--- config.mk ---
export PLATFORM = ihp-sg13g2
export DESIGN_NAME = bypass_ctrl
export DESIGN_NICKNAME = d
export VERILOG_FILES = /design/src/rtl/bypass_ctrl.sv
export SDC_FILE = /design/constraint.sdc
export NUM_CORES = 1
export LEC_CHECK = 0
export BUFFER_PORTS_ARGS = -buffer_cell sg13g2_buf_2
export CAP_MARGIN = 20
export CORE_MARGIN = 25
export CORE_UTILIZATION = 54
export DETAILED_ROUTE_END_ITERATION = 10
export PLACE_DENSITY = 0.88
export SYNTH_ARGS = -nofsm -noshare
export SYNTH_HDL_FRONTEND = slang
export SYNTH_SLANG_ARGS = --single-unit
--- constraint.sdc ---
create_clock -name clk -period 1.7 [get_ports clk]
set_input_delay 0.34 -clock clk [delete_from_list [all_inputs] [get_ports clk]]
set_output_delay 0.34 -clock clk [all_outputs]
set_load 0.02 [all_outputs]
--- src/rtl/bypass_ctrl.sv ---
// bypass_ctrl: operand bypass select and load-use hazard detection.
// Tracks destination tags of the EX and MM stages of a 5-stage pipe.
module bypass_ctrl #(
    parameter  int REG_NUM = 32,
    localparam int RW      = $clog2(REG_NUM)
) (
    input  logic          clk,
    input  logic          rst,
    input  logic          id_valid,
    input  logic [RW-1:0] id_rd,
    input  logic          id_wen,
    input  logic          id_is_load,
    input  logic [RW-1:0] id_rs1,
    input  logic [RW-1:0] id_rs2,
    input  logic          id_use_rs1,
    input  logic          id_use_rs2,
    input  logic          pipe_stall,
    input  logic          flush,
    output logic [1:0]    fwd_sel_rs1,
    output logic [1:0]    fwd_sel_rs2,
    output logic          load_use_stall,
    output logic [15:0]   stall_count
);

    typedef struct packed {
        logic          valid;
        logic [RW-1:0] rd;
        logic          is_load;
    } tag_t;

    localparam logic [1:0] SEL_FILE = 2'b00;
    localparam logic [1:0] SEL_EXP  = 2'b01;
    localparam logic [1:0] SEL_MMP  = 2'b10;
    localparam logic [1:0] SEL_MMM  = 2'b11;

    tag_t ex_tag;
    tag_t mm_tag;
    tag_t ex_next;

    logic flush_pending;
    logic eff_flush;

    logic m_ex1;
    logic m_mm1;
    logic m_ex2;
    logic m_mm2;
    logic hz_rs1;
    logic hz_rs2;

    // x0 never matches, so a tag naming it can never forward
    function automatic logic tag_match(
        input tag_t          t,
        input logic          en,
        input logic [RW-1:0] rs
    );
        return en && (rs != '0) && t.valid && (t.rd == rs);
    endfunction

    assign eff_flush = flush | flush_pending;

    assign m_ex1 = tag_match(ex_tag, id_use_rs1, id_rs1);
    assign m_mm1 = tag_match(mm_tag, id_use_rs1, id_rs1);
    assign m_ex2 = tag_match(ex_tag, id_use_rs2, id_rs2);
    assign m_mm2 = tag_match(mm_tag, id_use_rs2, id_rs2);

    assign hz_rs1 = m_ex1 & ex_tag.is_load;
    assign hz_rs2 = m_ex2 & ex_tag.is_load;

    assign load_use_stall = id_valid & (hz_rs1 | hz_rs2) & ~eff_flush;

    // rs1 select: youngest non-load producer first, then MM data or load
    always_comb begin
        fwd_sel_rs1 = SEL_FILE;
        if (m_ex1 && !ex_tag.is_load) begin
            fwd_sel_rs1 = SEL_EXP;
        end else if (m_mm1 && !mm_tag.is_load) begin
            fwd_sel_rs1 = SEL_MMP;
        end else if (m_mm1 && mm_tag.is_load) begin
            fwd_sel_rs1 = SEL_MMM;
        end
    end

    // rs2 select: same priority as rs1
    always_comb begin
        fwd_sel_rs2 = SEL_FILE;
        if (m_ex2 && !ex_tag.is_load) begin
            fwd_sel_rs2 = SEL_EXP;
        end else if (m_mm2 && !mm_tag.is_load) begin
            fwd_sel_rs2 = SEL_MMP;
        end else if (m_mm2 && mm_tag.is_load) begin
            fwd_sel_rs2 = SEL_MMM;
        end
    end

    // decode tag entering EX; bubble on stall, flush or no instruction
    always_comb begin
        ex_next.rd      = id_rd;
        ex_next.is_load = id_is_load;
        ex_next.valid   = id_valid & id_wen & (id_rd != '0)
                        & ~load_use_stall & ~eff_flush;
    end

    // tag pipeline advances only when the memory side is not stalled
    always_ff @(posedge clk or posedge rst) begin
        if (rst) begin
            ex_tag <= '0;
            mm_tag <= '0;
        end else if (!pipe_stall) begin
            mm_tag <= ex_tag;
            ex_tag <= ex_next;
        end
    end

    // remember a flush that arrived while frozen until the pipe moves
    always_ff @(posedge clk or posedge rst) begin
        if (rst) begin
            flush_pending <= 1'b0;
        end else if (pipe_stall) begin
            if (flush) begin
                flush_pending <= 1'b1;
            end
        end else begin
            flush_pending <= 1'b0;
        end
    end

    // saturating count of load-use stall cycles
    always_ff @(posedge clk or posedge rst) begin
        if (rst) begin
            stall_count <= '0;
        end else if (load_use_stall && (stall_count != 16'hFFFF)) begin
            stall_count <= stall_count + 16'd1;
        end
    end

endmodule

After elaboration in Yosys (flattened, before gate mapping)
Index checks and enable logic that the tools add are counted.
{"block": "totals", "register_bits": 31, "inputBits": 24, "out_inout_bits": 21, "word_cells": 57}
{"block": "classes", "addsub": 1, "eq_ne": 6, "mux": 8, "bitwise": 12, "n_reduce_logical": 22}
{"cell": "$eq 5x5->1", "n": 4}
{"cell": "$logic_and 1x1->1", "n": 17}
{"cell": "$add 16x1->16 const B", "n": 1}
{"cell": "$ne 16x16->1 const B", "n": 1}
{"cell": "$reduce_bool 5->1", "n": 3}
{"cell": "$mux 2", "n": 6}
{"cell": "$and 1x1->1", "n": 8}
{"cell": "$logic_not 1->1", "n": 2}
{"cell": "$mux 1", "n": 2}
{"cell": "$ne 2x1->1 const B", "n": 1}
{"cell": "$not 1->1", "n": 2}
{"cell": "$or 1x1->1", "n": 2}

Longest topological paths before layout
Gate-level depths: netlist of run 1.
{"block": "depth", "word_depth": 11, "depth_mapped": 7, "ltp_nobuf": 5}

Worst setup path after synthesis of run 1
Ideal clock, no wire load.
{"block": "synth_path", "kind": "in2out", "start": "input id_rs2[2]", "end": "output load_use_stall", "t_arrival_ns": 1.039, "required_ns": 1.360, "slack_ns": 0.321, "cell_stages": 6, "n_path_buf": 2, "path_cell_list": "nor4_1 > a221oi_1 > a22oi_1 > buf_4 > buf_8 > nor2_1"}
{"block": "synth_via", "elab_chain_cells": 8, "word_cells_on_any_way": 9, "cone_classes": "eq/ne (1); bitwise (4); reduce/logical (4)"}
{"element": "start: declaration", "line_no": "14", "rtl": "input logic [RW-1:0] id_rs2,"}
{"element": "$reduce_bool 5->1", "line_no": "56", "rtl": "return en && (rs != '0) && t.valid && (t.rd == rs);"}
{"element": "$logic_and 1x1->1 (2 in a row)", "line_no": "56"}
{"element": "$logic_and 1x1->1 (*)", "line_no": "56"}
{"element": "$and 1x1->1 (*)", "line_no": "67", "rtl": "assign hz_rs2 = m_ex2 & ex_tag.is_load;"}
{"element": "$or 1x1->1 (*)", "line_no": "69", "rtl": "assign load_use_stall = id_valid & (hz_rs1 | hz_rs2) & ~eff_flush;"}
{"element": "$and 1x1->1 (*) (2 in a row)", "line_no": "69"}
{"element": "end: declaration", "line_no": "21", "rtl": "output logic load_use_stall,"}
Mark *: on every way between the ends. The rest lies on a longest branch, timed or not.

Worst setup path in the final report of run 1
{"block": "layout_path", "start": "register mm_tag[1] (netlist bit)", "end": "output fwd_sel_rs2[0]"}
{"block": "layout_via", "elab_chain_cells": 6, "word_cells_on_any_way": 7, "cone_classes": "eq/ne (1); mux (3); reduce/logical (3)"}
{"element": "start: declaration", "line_no": "37", "rtl": "tag_t mm_tag;"}
{"element": "start signal: assignment", "line_no": "109", "rtl": "mm_tag <= ex_tag;"}
{"element": "$eq 5x5->1 (*)", "line_no": "56"}
{"element": "$logic_and 1x1->1 (*)", "line_no": "56"}
{"element": "$logic_and 1x1->1", "line_no": "90", "rtl": "end else if (m_mm2 && mm_tag.is_load) begin"}
{"element": "$mux 2", "line_no": "90"}
{"element": "$mux 2 (*)", "line_no": "88", "rtl": "end else if (m_mm2 && !mm_tag.is_load) begin"}
{"element": "$mux 2 (*)", "line_no": "86", "rtl": "if (m_ex2 && !ex_tag.is_load) begin"}
{"element": "end: declaration", "line_no": "20", "rtl": "output logic [1:0] fwd_sel_rs2,"}
Marks and branches as above.

==> results of run 1 <==
-- cells by family (layout without fill, tap and decap cells) --
group                     count (synthesis)  after routing  share of synthesized area [%]
xor gates and xnor gates                 32             32                           14.6
DFF                                      31             31                           47.8
muxes                                    14             14                           8.00
buffers and inverters                    17             76                           4.06
and+or+nand+nor                          65             65                           22.1
AOI/OAI and AO/OA                        10             10                           3.37
-- layer usage --
layer   part of all wire (%)  track usage (%)  routed length (um)
Metal2                    52             14.1                3230
Metal3                    45             8.82                2790
Metal4                   2.9                0                 180
Metal5                     0                0                   0
-- report_power, final --
part / internal, mW / switching [mW]
Clock: 0.195 / 0.162
Combinational: 0.0721 / 0.0607
Sequential: 1.01 / 0.0264
Total: 1.28 / 0.249
-- sequential cells by signal, indices dropped and copies added (netlist names) --
name           flops
ex_tag             7
flush_pending      1
mm_tag             7
stall_count       16
-- worst max-delay path, cell delays in order, from the launching register on --
cell and delay (ps):
sg13g2_dfrbpq_1 210, sg13g2_xor2_1 120, sg13g2_nor4_1 210, sg13g2_nand4_1 190
sg13g2_o21ai_1 120, sg13g2_buf_2 130
-- area by class of cell --
cell class | instances | area [um^2] | area share (%)
clock buffers | 9 | 131 | 3.51
clock inverters | 1 | 5.44 | 0.146
inverters | 11 | 59.9 | 1.61
multi-input cells | 121 | 1530 | 41.1
flip-flops and latches | 31 | 1520 | 40.8
repair buffers | 55 | 479 | 12.9
-- cell usage after synthesis, types with 4 or more instances --
cell,number,area (um^2)
sg13g2_dfrbpq_1,31,1520
sg13g2_inv_1,11,59.9
sg13g2_mux2_1,14,254
sg13g2_nand2_1,9,65.3
sg13g2_nand3_1,4,36.3
sg13g2_nand4_1,9,98.0
sg13g2_nor2_1,5,36.3
sg13g2_nor3_1,5,45.4
sg13g2_nor4_1,12,131
sg13g2_nor4_2,6,131
sg13g2_o21ai_1,4,36.3
sg13g2_xnor2_1,6,87.1
sg13g2_xor2_1,26,377
-- worst paths after layout --
check	start	cells after the start	to
hold / removal	stall_count[13]	1	stall_count[13]
min in group asynchronous	rst	2	ex_tag[2]
setup / recovery	mm_tag[1]	5	fwd_sel_rs2[0]
setup reg to reg	ex_tag[4]	7	stall_count[2]
hold reg to reg	stall_count[13]	1	stall_count[13]
max in group asynchronous	rst	3	mm_tag[1]
-- stage by stage --
step	utilization [%]	cells	hold WS (ps)	cell area [um^2]	setup slack, ps
after global placement	65.8	218	282	3590	168
after floorplan	-	169	287	3180	321
final	68.3	228	288	3720	178
after CTS	68.3	228	293	3720	154
after detailed placement	65.8	218	283	3590	112
after global routing	68.3	228	305	3720	38.5
==> impl_metrics.tcl, run 1 <==
set metrics [dict create \
    run_status "completed" \
    count_of_final_max_slew_check_failures 0 \
    synth_top_flop_cell "sg13g2_dfrbpq_1" \
    firstDrtPassIters 4 \
    critical_path_arrival_ps 1180 \
    buffer_ports.inserted 44 \
    seq_cells_post_synth 31 \
    synthDistinctLibCells 29 \
    cts_sinks 31 \
    vdd.ir_drop.worst_v 0.00291 \
    timing_worst_slew_pin_value_ps 341 \
    post_cts_hold_buffer_count 0 \
    core_region_area_um2 5450 \
    post-cts-setup-buffer-count 0 \
    clock_skew_ps 5.90 \
    drc_violation_total_after_the_first_tritonroute_iteration 80 \
    worst_setup_path_start_kind "flip-flop" \
    grt_setup_unrepaired "false" \
    fanout_violations 0 \
    first_global_vias 1515 \
    post-route-period-util_pct 89.5 \
    avgRoutedWirePerCell_um 27.2 \
    timing.reg2reg.setup_slack_ps 300 \
    cts_resized 0 \
    floorplan.initialDensity_pct 58.3 \
    tap_count 0 \
    netlist_area_um2 3180 \
    cts_made_buffers 9 \
    ctsHtreeMaxLevel 3 \
    finalSetupTns_ps 0 \
    route.antenna.remaining_nets 0 \
    timing.hold.worst.class "flip-flop to flip-flop" \
    vias 1431 \
    critical_path.max_fanout 3 \
    half_perimeter_wire_length_after_placement_mm 5.04 \
    cts.path.max_buffers 2 \
    drt_drc_violations_left 0 \
    layout_commonest_cell "sg13g2_buf_2" \
    post-layout-total-power_mw 1.53 \
    vias_per_cell 6.28 \
    clk_pin_slew_worst_paths_ps 30 \
    die_width_um 127 \
    die_y_um 127 \
    worst_ep_required_time_ps 1360 \
    ys_seq_area_share_pct 47.8 \
    path_class "flip-flop to output pin" \
    gp_congestion 0.551 \
    n_fill_cell 247 \
    power.static_leakage_nw 132 \
    finalSetupViolCount 0 \
    grt-ovfl-total 0 \
    fraction_of_final_layout_cells_with_drive_strength_greater_than_1_pct 26.8 \
    clockRootBuffer "sg13g2_buf_4" \
    timing_hold_violations_final 0 \
    minimum_period_implied_by_the_final_worst_setup_slack_ps 1520 \
    top_level_ports 45 \
    syn_nets 193 \
    commonest_cells_after_routing_fill_and_taps_aside "sg13g2_buf_2, sg13g2_dfrbpq_1, sg13g2_xor2_1" \
    tritoncts "done" \
    rows 19 \
    antenna_found_initial 0 \
    grt_first_pass_wirelength_mm 9.68 \
    n_antenna_cell 0 \
    slew_headroom_pct 86.4 \
    yosysWarningCount 1 \
    achievable-frequency_mhz 657 \
    drt-total-wl_mm 6.20 \
    worstSkewPairLatency_ps 220 \
    worst_setup_path_end_kind "output pin" \
    syn_area_per_cell_um2 18.8 \
    grt_max_degree 9 \
    syn-instance-count 169 \
    layout_net_count 253 \
    design.die.area_um2 16000 \
    area_grow_syn2layout_pct 17.2 \
    grt.total_usage_pct 5.59 \
    timing.max_cap.violations 0 \
    p_per_area_nw_per_um2 411 \
]
Power figures use the tool's default switching activity.
==> run 2, diff against run 1 <==
--- a/config.mk
+++ b/config.mk
@@ -5,12 +5,13 @@
 export SDC_FILE = /design/constraint.sdc
 export NUM_CORES = 1
 export LEC_CHECK = 0
+export ABC_AREA = 1
 export BUFFER_PORTS_ARGS = -buffer_cell sg13g2_buf_2
 export CAP_MARGIN = 20
 export CORE_MARGIN = 25
-export CORE_UTILIZATION = 54
+export CORE_UTILIZATION = 55
 export DETAILED_ROUTE_END_ITERATION = 10
-export PLACE_DENSITY = 0.88
+export PLACE_DENSITY = 0.89
 export SYNTH_ARGS = -nofsm -noshare
 export SYNTH_HDL_FRONTEND = slang
 export SYNTH_SLANG_ARGS = --single-unit
==> run 2 against run 1 <==
  * Die area grew 0.56%
  * Routed wire length grew 1.3%
  * Global-route usage is essentially flat
  * Critical path depth grew 2
  * First-iteration DRC count shrank 28%
  * Sequential power is essentially flat
  * Setup slack lost 95 ps
  * Critical endpoint is now load_use_stall
  * Largest power group unchanged
==> impl_metrics.tcl, run 2 <==
set metrics [dict create \
    fin_cells 290 \
    grt_max_degree 9 \
    layout_top_registers "stall_count x16, ex_tag x7, mm_tag x7" \
    drt-total-wl_mm 6.29 \
    run_status "completed" \
    half_perimeter_wire_length_after_placement_mm 5.11 \
    floorplan.initialDensity_pct 59.5 \
    die_y_um 127 \
    rows 19 \
    path_class "flip-flop to output pin" \
    groute.layer.metal4.usage_pct 0 \
    clk_pin_slew_worst_paths_ps 40 \
    post_synth_mux_area_share_pct 1.67 \
    antenna_found_initial 0 \
    n_antenna_cell 0 \
    vias 1581 \
    minimum_period_implied_by_the_final_worst_setup_slack_ps 1620 \
    dominant_combinational_cell_family_by_area_after_synthesis "simple AND/OR/NAND/NOR gates" \
    achievable-frequency_mhz 619 \
    critical-path-slowest-cell "sg13g2_dfrbpq_1" \
    syn-instance-count 216 \
    r2r_cells 12 \
    syn_area_per_cell_um2 15.1 \
    post-route-period-util_pct 95.1 \
    crit_path_cell_trace "xor2_1 > a221oi_1 > nand4_1 > nand2_1 > nand2_2 > nor2_2 > buf_8" \
    worst_setup_path_end_kind "output pin" \
    endpoint "load_use_stall" \
    layout_net_count 315 \
    reg2reg_from "stall_count[2]" \
    critical_path_stages 7 \
    worst_setup_path_start_kind "flip-flop" \
    core_region_area_um2 5480 \
    die_width_um 127 \
    timing.max_cap.violations 0 \
    critical_path_arrival_ps 1280 \
    grt.total_usage_pct 5.54 \
    grtUsagemetal2_pct 13.4 \
    design.die.area_um2 16100 \
    count_of_final_max_slew_check_failures 0 \
    first_global_vias 1687 \
    gp_congestion 0.524 \
    n_fill_cell 259 \
    timing.reg2reg.setup_slack_ps 130 \
    yosys.area_share.simple_pct 28.0 \
    clockRootBuffer "sg13g2_buf_4" \
    grt-ovfl-total 0 \
    netlist_area_um2 3260 \
    firstDrtPassIters 4 \
    cpLargestDelayFamily "simple AND/OR/NAND/NOR gates" \
    synth-compound-area-share_pct 5.95 \
    netlist.top_cell.by_area "sg13g2_dfrbpq_1" \
    seq_cells_post_synth 31 \
    ys_seq_area_share_pct 46.5 \
    yosysWarningCount 1 \
    synth.area.top_cells "sg13g2_dfrbpq_1, sg13g2_nand2_1, sg13g2_xnor2_1" \
    commonest_cells_after_routing_fill_and_taps_aside "sg13g2_buf_2, sg13g2_nand2_1, sg13g2_dfrbpq_1" \
    synthXorXnorAreaFrac_pct 11.6 \
    use_metal3_pct 9.19 \
    slew_headroom_pct 91.7 \
    avgRoutedWirePerCell_um 21.7 \
    clock_skew_ps 3.27 \
    hold_ws_ps 299 \
    fraction_of_final_layout_cells_with_drive_strength_greater_than_1_pct 23.8 \
    largest_register_ffs 16 \
    area.sequential_um2 1520 \
    cts_sinks 31 \
    multi_input_comb_area_um2 1540 \
    layout_commonest_cell "sg13g2_buf_2" \
    cts.path.max_buffers 2 \
    syn_nets 240 \
    area_grow_syn2layout_pct 21.6 \
    timing_hold_violations_final 0 \
    timing.hold.worst.class "flip-flop to flip-flop" \
    crit_path_start "ex_tag[4]" \
    tap_count 0 \
    fanout_violations 0 \
    synth_top_flop_cell "sg13g2_dfrbpq_1" \
    regToRegEndpoint "stall_count[5]" \
    most_crowded_layer_gr "Metal2" \
    layout_setup_ws_ps 83.6 \
    critical_path.max_fanout 6 \
    synth_cell_count_leaders "sg13g2_nand2_1, sg13g2_dfrbpq_1, sg13g2_inv_1" \
    drt_drc_violations_left 0 \
    grt_setup_unrepaired "true" \
    top_level_ports 45 \
    vdd.ir_drop.worst_v 0.00211 \
    timing_worst_slew_pin_value_ps 209 \
    buffers_and_inverters_on_the_worst_path 1 \
    power.static_leakage_nw 117 \
    grt_first_pass_wirelength_mm 9.77 \
    place.detailed.instances 274 \
    drc_violation_total_after_the_first_tritonroute_iteration 58 \
    ctsHtreeMaxLevel 3 \
    synthDistinctLibCells 26 \
    worstSkewPairLatency_ps 210 \
    registers.top_by_ff_count "stall_count" \
    cp_slowest_stage_delay_ps 220 \
    post-layout-total-power_mw 1.51 \
    finalSetupViolCount 0 \
    dp_worst_setup_slack_ps 71.3 \
    buffer_ports.inserted 44 \
    synth_top_area_share_pct 46.5 \
    p_per_area_nw_per_um2 380 \
    cts_made_buffers 9 \
    post_cts_hold_buffer_count 0 \
    worst_ep_required_time_ps 1360 \
    vias_per_cell 5.45 \
    synthMostInstantiatedCell "sg13g2_nand2_1" \
    route.antenna.remaining_nets 0 \
    tritoncts "done" \
]
## run 2: cell families (layout without fill, tap and decap cells)
group	Yosys count	after routing
compound gates	20	20
xor+xnor	26	26
buf+inv	30	104
flops	31	31
mux	3	3
simple gates	106	106
## run 2: routing by layer
metal | part of all wire (%) | vias up | wire length (um)
Metal1 | - | 874 | -
Metal2 | 51 | 681 | 3200
Metal3 | 47 | 26 | 2960
Metal4 | 1.9 | 0 | 120
Metal5 | 0 | - | 0
## run 2: worst min path at each step
stage,from,end,slack (ps),cells after the start
floorplan,flush_pending,flush_pending,280,2
global placement,flush_pending,flush_pending,290,2
global route,id_is_load,ex_tag[0],290,3
CTS,id_is_load,ex_tag[0],290,3
detailed placement,stall_count[13],stall_count[13],290,2
finish,stall_count[13],stall_count[13],300,2
## run 2: area by class of cell
class / count / area share, %
timing repair buffer: 71 / 16.2
clock buffer: 9 / 3.29
clock inverter: 1 / 0.137
sequential: 31 / 38.3
multi-input combinational: 155 / 38.8
inverter: 23 / 3.20
## run 2: metrics by stage
step / cell area [um^2] / setup TNS (ps) / utilization [%]
after CTS: 3900 / 0 / 71.2
after detailed placement: 3760 / 0 / 68.7
after global routing: 3970 / -133 / 72.4
after floorplan: 3260 / 0 / -
after global placement: 3760 / 0 / 68.7
final: 3970 / 0 / 72.4
## run 2: worst register-to-register path, stage delays in order (launching register included)
cell	delay [ps]
sg13g2_dfrbpq_1	200
sg13g2_inv_1	70
sg13g2_nor3_2	140
sg13g2_nand4_1	170
sg13g2_nor3_2	110
sg13g2_nand4_1	160
sg13g2_nor3_2	150
sg13g2_nand3_1	100
sg13g2_buf_4	110
sg13g2_nand2_2	40
sg13g2_buf_1	110
sg13g2_nand2_1	60
sg13g2_nand2_1	30
## run 2: timing repair
item                                    4_1_cts  5_1_grt
resized for setup                             0        6
setup buffers                                 0        6
endpoints found under the setup margin        0        8
endpoints found under the hold margin         0        0
## run 2: power by group
group | internal (mW) | switching, mW
Clock | 0.195 | 0.158
Sequential | 1.02 | 0.0230
Combinational | 0.0569 | 0.0557
==> run 3, diff against run 2 <==
--- a/config.mk
+++ b/config.mk
@@ -9,9 +9,9 @@
 export BUFFER_PORTS_ARGS = -buffer_cell sg13g2_buf_2
 export CAP_MARGIN = 20
 export CORE_MARGIN = 25
-export CORE_UTILIZATION = 55
+export CORE_UTILIZATION = 25
 export DETAILED_ROUTE_END_ITERATION = 10
-export PLACE_DENSITY = 0.89
+export PLACE_DENSITY = 0.5
 export SYNTH_ARGS = -nofsm -noshare
 export SYNTH_HDL_FRONTEND = slang
 export SYNTH_SLANG_ARGS = --single-unit
==> run 3 against run 2 <==
  * Final cell count is 5.5% higher
  * Largest cell class unchanged
  * Critical endpoint is now stall_count[5]
  * Combinational power is 5% higher
  * Routed wire length up 14%
  * Register-to-register slack worse by 40 ps
  * Count of clock-buffer cells in the layout did not move
  * Global-route usage is 1.9 points lower
  * Final area up 4.6%
==> impl_metrics.tcl, run 3 (synthesized netlist as in run 2, its figures left out) <==
set metrics [dict create \
    commonest_cells_after_routing_fill_and_taps_aside "sg13g2_buf_2, sg13g2_buf_1, sg13g2_nand2_1, sg13g2_dfrbpq_1, sg13g2_inv_1" \
    first_global_vias 1686 \
    clock_skew_ps 4.65 \
    count_of_final_max_slew_check_failures 0 \
    gp_congestion 0.530 \
    vias_per_cell 5.29 \
    drc_violation_total_after_the_first_tritonroute_iteration 74 \
    hold_ws_ps 296 \
    timing.max_cap.violations 0 \
    design.die.area_um2 27000 \
    drt_drc_violations_left 0 \
    timing_hold_violations_final 0 \
    slew_headroom_pct 90.4 \
    worstSkewPairLatency_ps 220 \
    critical_path_arrival_ps 1710 \
    regToRegEndpoint "stall_count[5]" \
    cts_made_buffers 9 \
    holdPathEnd "flush_pending" \
    cts.path.max_buffers 2 \
    critical_path.most_common_cell "sg13g2_nand2_2" \
    grt-ovfl-total 0 \
    achievable-frequency_mhz 622 \
    grt.total_usage_pct 3.69 \
    fraction_of_final_layout_cells_with_drive_strength_greater_than_1_pct 28.8 \
    worst_setup_path_end_kind "flip-flop" \
    layout_top_registers "stall_count x16, ex_tag x7, mm_tag x7" \
    r2r_cells 12 \
    n_antenna_cell 0 \
    die_y_um 164 \
    placed_area_um2 3820 \
    tap_count 0 \
    clockRootBuffer "sg13g2_buf_4" \
    grt_first_pass_wirelength_mm 10.7 \
    top_level_ports 45 \
    layout_net_count 331 \
    grt_setup_unrepaired "true" \
    cts_sinks 31 \
    cp_slowest_stage_delay_ps 190 \
    fanout_violations 0 \
    finalSetupViolCount 0 \
    floorplan.initialDensity_pct 26.2 \
    post-route-period-util_pct 94.5 \
    layout.core_utilization_pct 33.3 \
    clk_pin_slew_worst_paths_ps 40 \
    largest_register_ffs 16 \
    worst_setup_path_start_kind "flip-flop" \
    firstDrtPassIters 4 \
    area_grow_syn2layout_pct 27.2 \
    timing.hold.worst.class "primary input to flip-flop" \
    power.static_leakage_nw 534 \
    timing_worst_slew_pin_value_ps 241 \
    reg2reg_from "stall_count[0]" \
    worst_ep_required_time_ps 1810 \
    rows 29 \
    post-route-cell-area_um2 4150 \
    p_per_area_nw_per_um2 368 \
    route.antenna.remaining_nets 0 \
    crit_path_cell_trace "nand2_2 > nor3_2 > nand4_1 > nor3_2 > nand4_1 > nor3_2 > nand3_1 > buf_4 > nand2_2 > buf_8 > nand2_2 > nand2_2" \
    worst_hold_path_startpoint "flush" \
    vias 1618 \
    minimum_period_implied_by_the_final_worst_setup_slack_ps 1610 \
    whs_path_depth 3 \
    die_width_um 164 \
    critical_path.max_fanout 6 \
    antenna_found_initial 0 \
    drt-total-wl_mm 7.15 \
    vdd.ir_drop.worst_v 0.00495 \
    grt_max_degree 9 \
    run_status "completed" \
    ctsHtreeMaxLevel 3 \
    avgRoutedWirePerCell_um 23.4 \
    registers.top_by_ff_count "stall_count" \
    buffer_ports.inserted 44 \
    layout_commonest_cell "sg13g2_buf_2" \
    tritoncts "done" \
    critical-path-slowest-cell "sg13g2_dfrbpq_2" \
    core_region_area_um2 12500 \
    timing.reg2reg.setup_slack_ps 90 \
    half_perimeter_wire_length_after_placement_mm 5.73 \
    path_class "flip-flop to flip-flop" \
]
-- run 3: cell count changes in the layout (fill, tap and decap cells not counted) --
cell / change
sg13g2_buf_1: +12
sg13g2_dfrbpq_2: +2
sg13g2_dfrbpq_1: -2
sg13g2_nand2_1: -13
sg13g2_buf_4: -1
sg13g2_nand2_2: +13
sg13g2_buf_2: +4
sg13g2_buf_8: +1
-- run 3: worst max-delay path by stage --
stage                         from        endpoint  slack, ps
global route        stall_count[0]  stall_count[3]        -50
finish              stall_count[0]  stall_count[5]         90
global placement    stall_count[3]  stall_count[8]         90
detailed placement       id_rs1[2]  stall_count[2]         80
floorplan           stall_count[0]  stall_count[5]        100
CTS                      ex_tag[1]  load_use_stall         30
-- run 3: timing repair --
| item | CTS | global route |
|---|---|---|
| resized for setup | 0 | 22 |
| setup endpoints to repair | 0 | 12 |
| hold buffers | 0 | 0 |
| setup buffers | 0 | 16 |
-- run 3: stage by stage --
step	worst slack (ps)	setup TNS (ps)	total power, mW	instances
floorplan	98.0	0	1.12	216
global route	-45.6	-439	1.59	306
finish	93.0	0	1.53	306
detailed placement	79.5	0	1.17	280
global placement	88.3	0	1.17	280
CTS	29.8	0	1.54	290
-- run 3: layout make-up --
| class | count | area, um^2 |
|---|---|---|
| clock buffer | 9 | 131 |
| clock inverter | 1 | 5.44 |
| fill | 851 | 8320 |
| inverter | 23 | 127 |
| multi-input combinational | 155 | 1590 |
| sequential | 31 | 1530 |
| timing repair buffer | 87 | 775 |
-- run 3: power breakdown --
part           internal [mW]  switching [mW]  total [mW]
combinational         0.0583          0.0604       0.119
clock                  0.195           0.173       0.368
sequential              1.02          0.0212        1.04
-- run 3: metal layers --
metal   vias to the layer above  wire [um]  part of all wire (%)  global-route usage (%)
Metal3                        7       3280                    46                    6.18
Metal5                        -          0                     0                       0
Metal1                      906          -                     -                       -
Metal2                      705       3850                    54                    8.83
Metal4                        0         18                  0.25                       0
-- run 3: critical path: cells and delay by family, from the launching register on --
kind / cells / cell delay [ps]
buffers and inverters: 2 / 200
and+or+nand+nor: 10 / 1100
DFF: 1 / 190
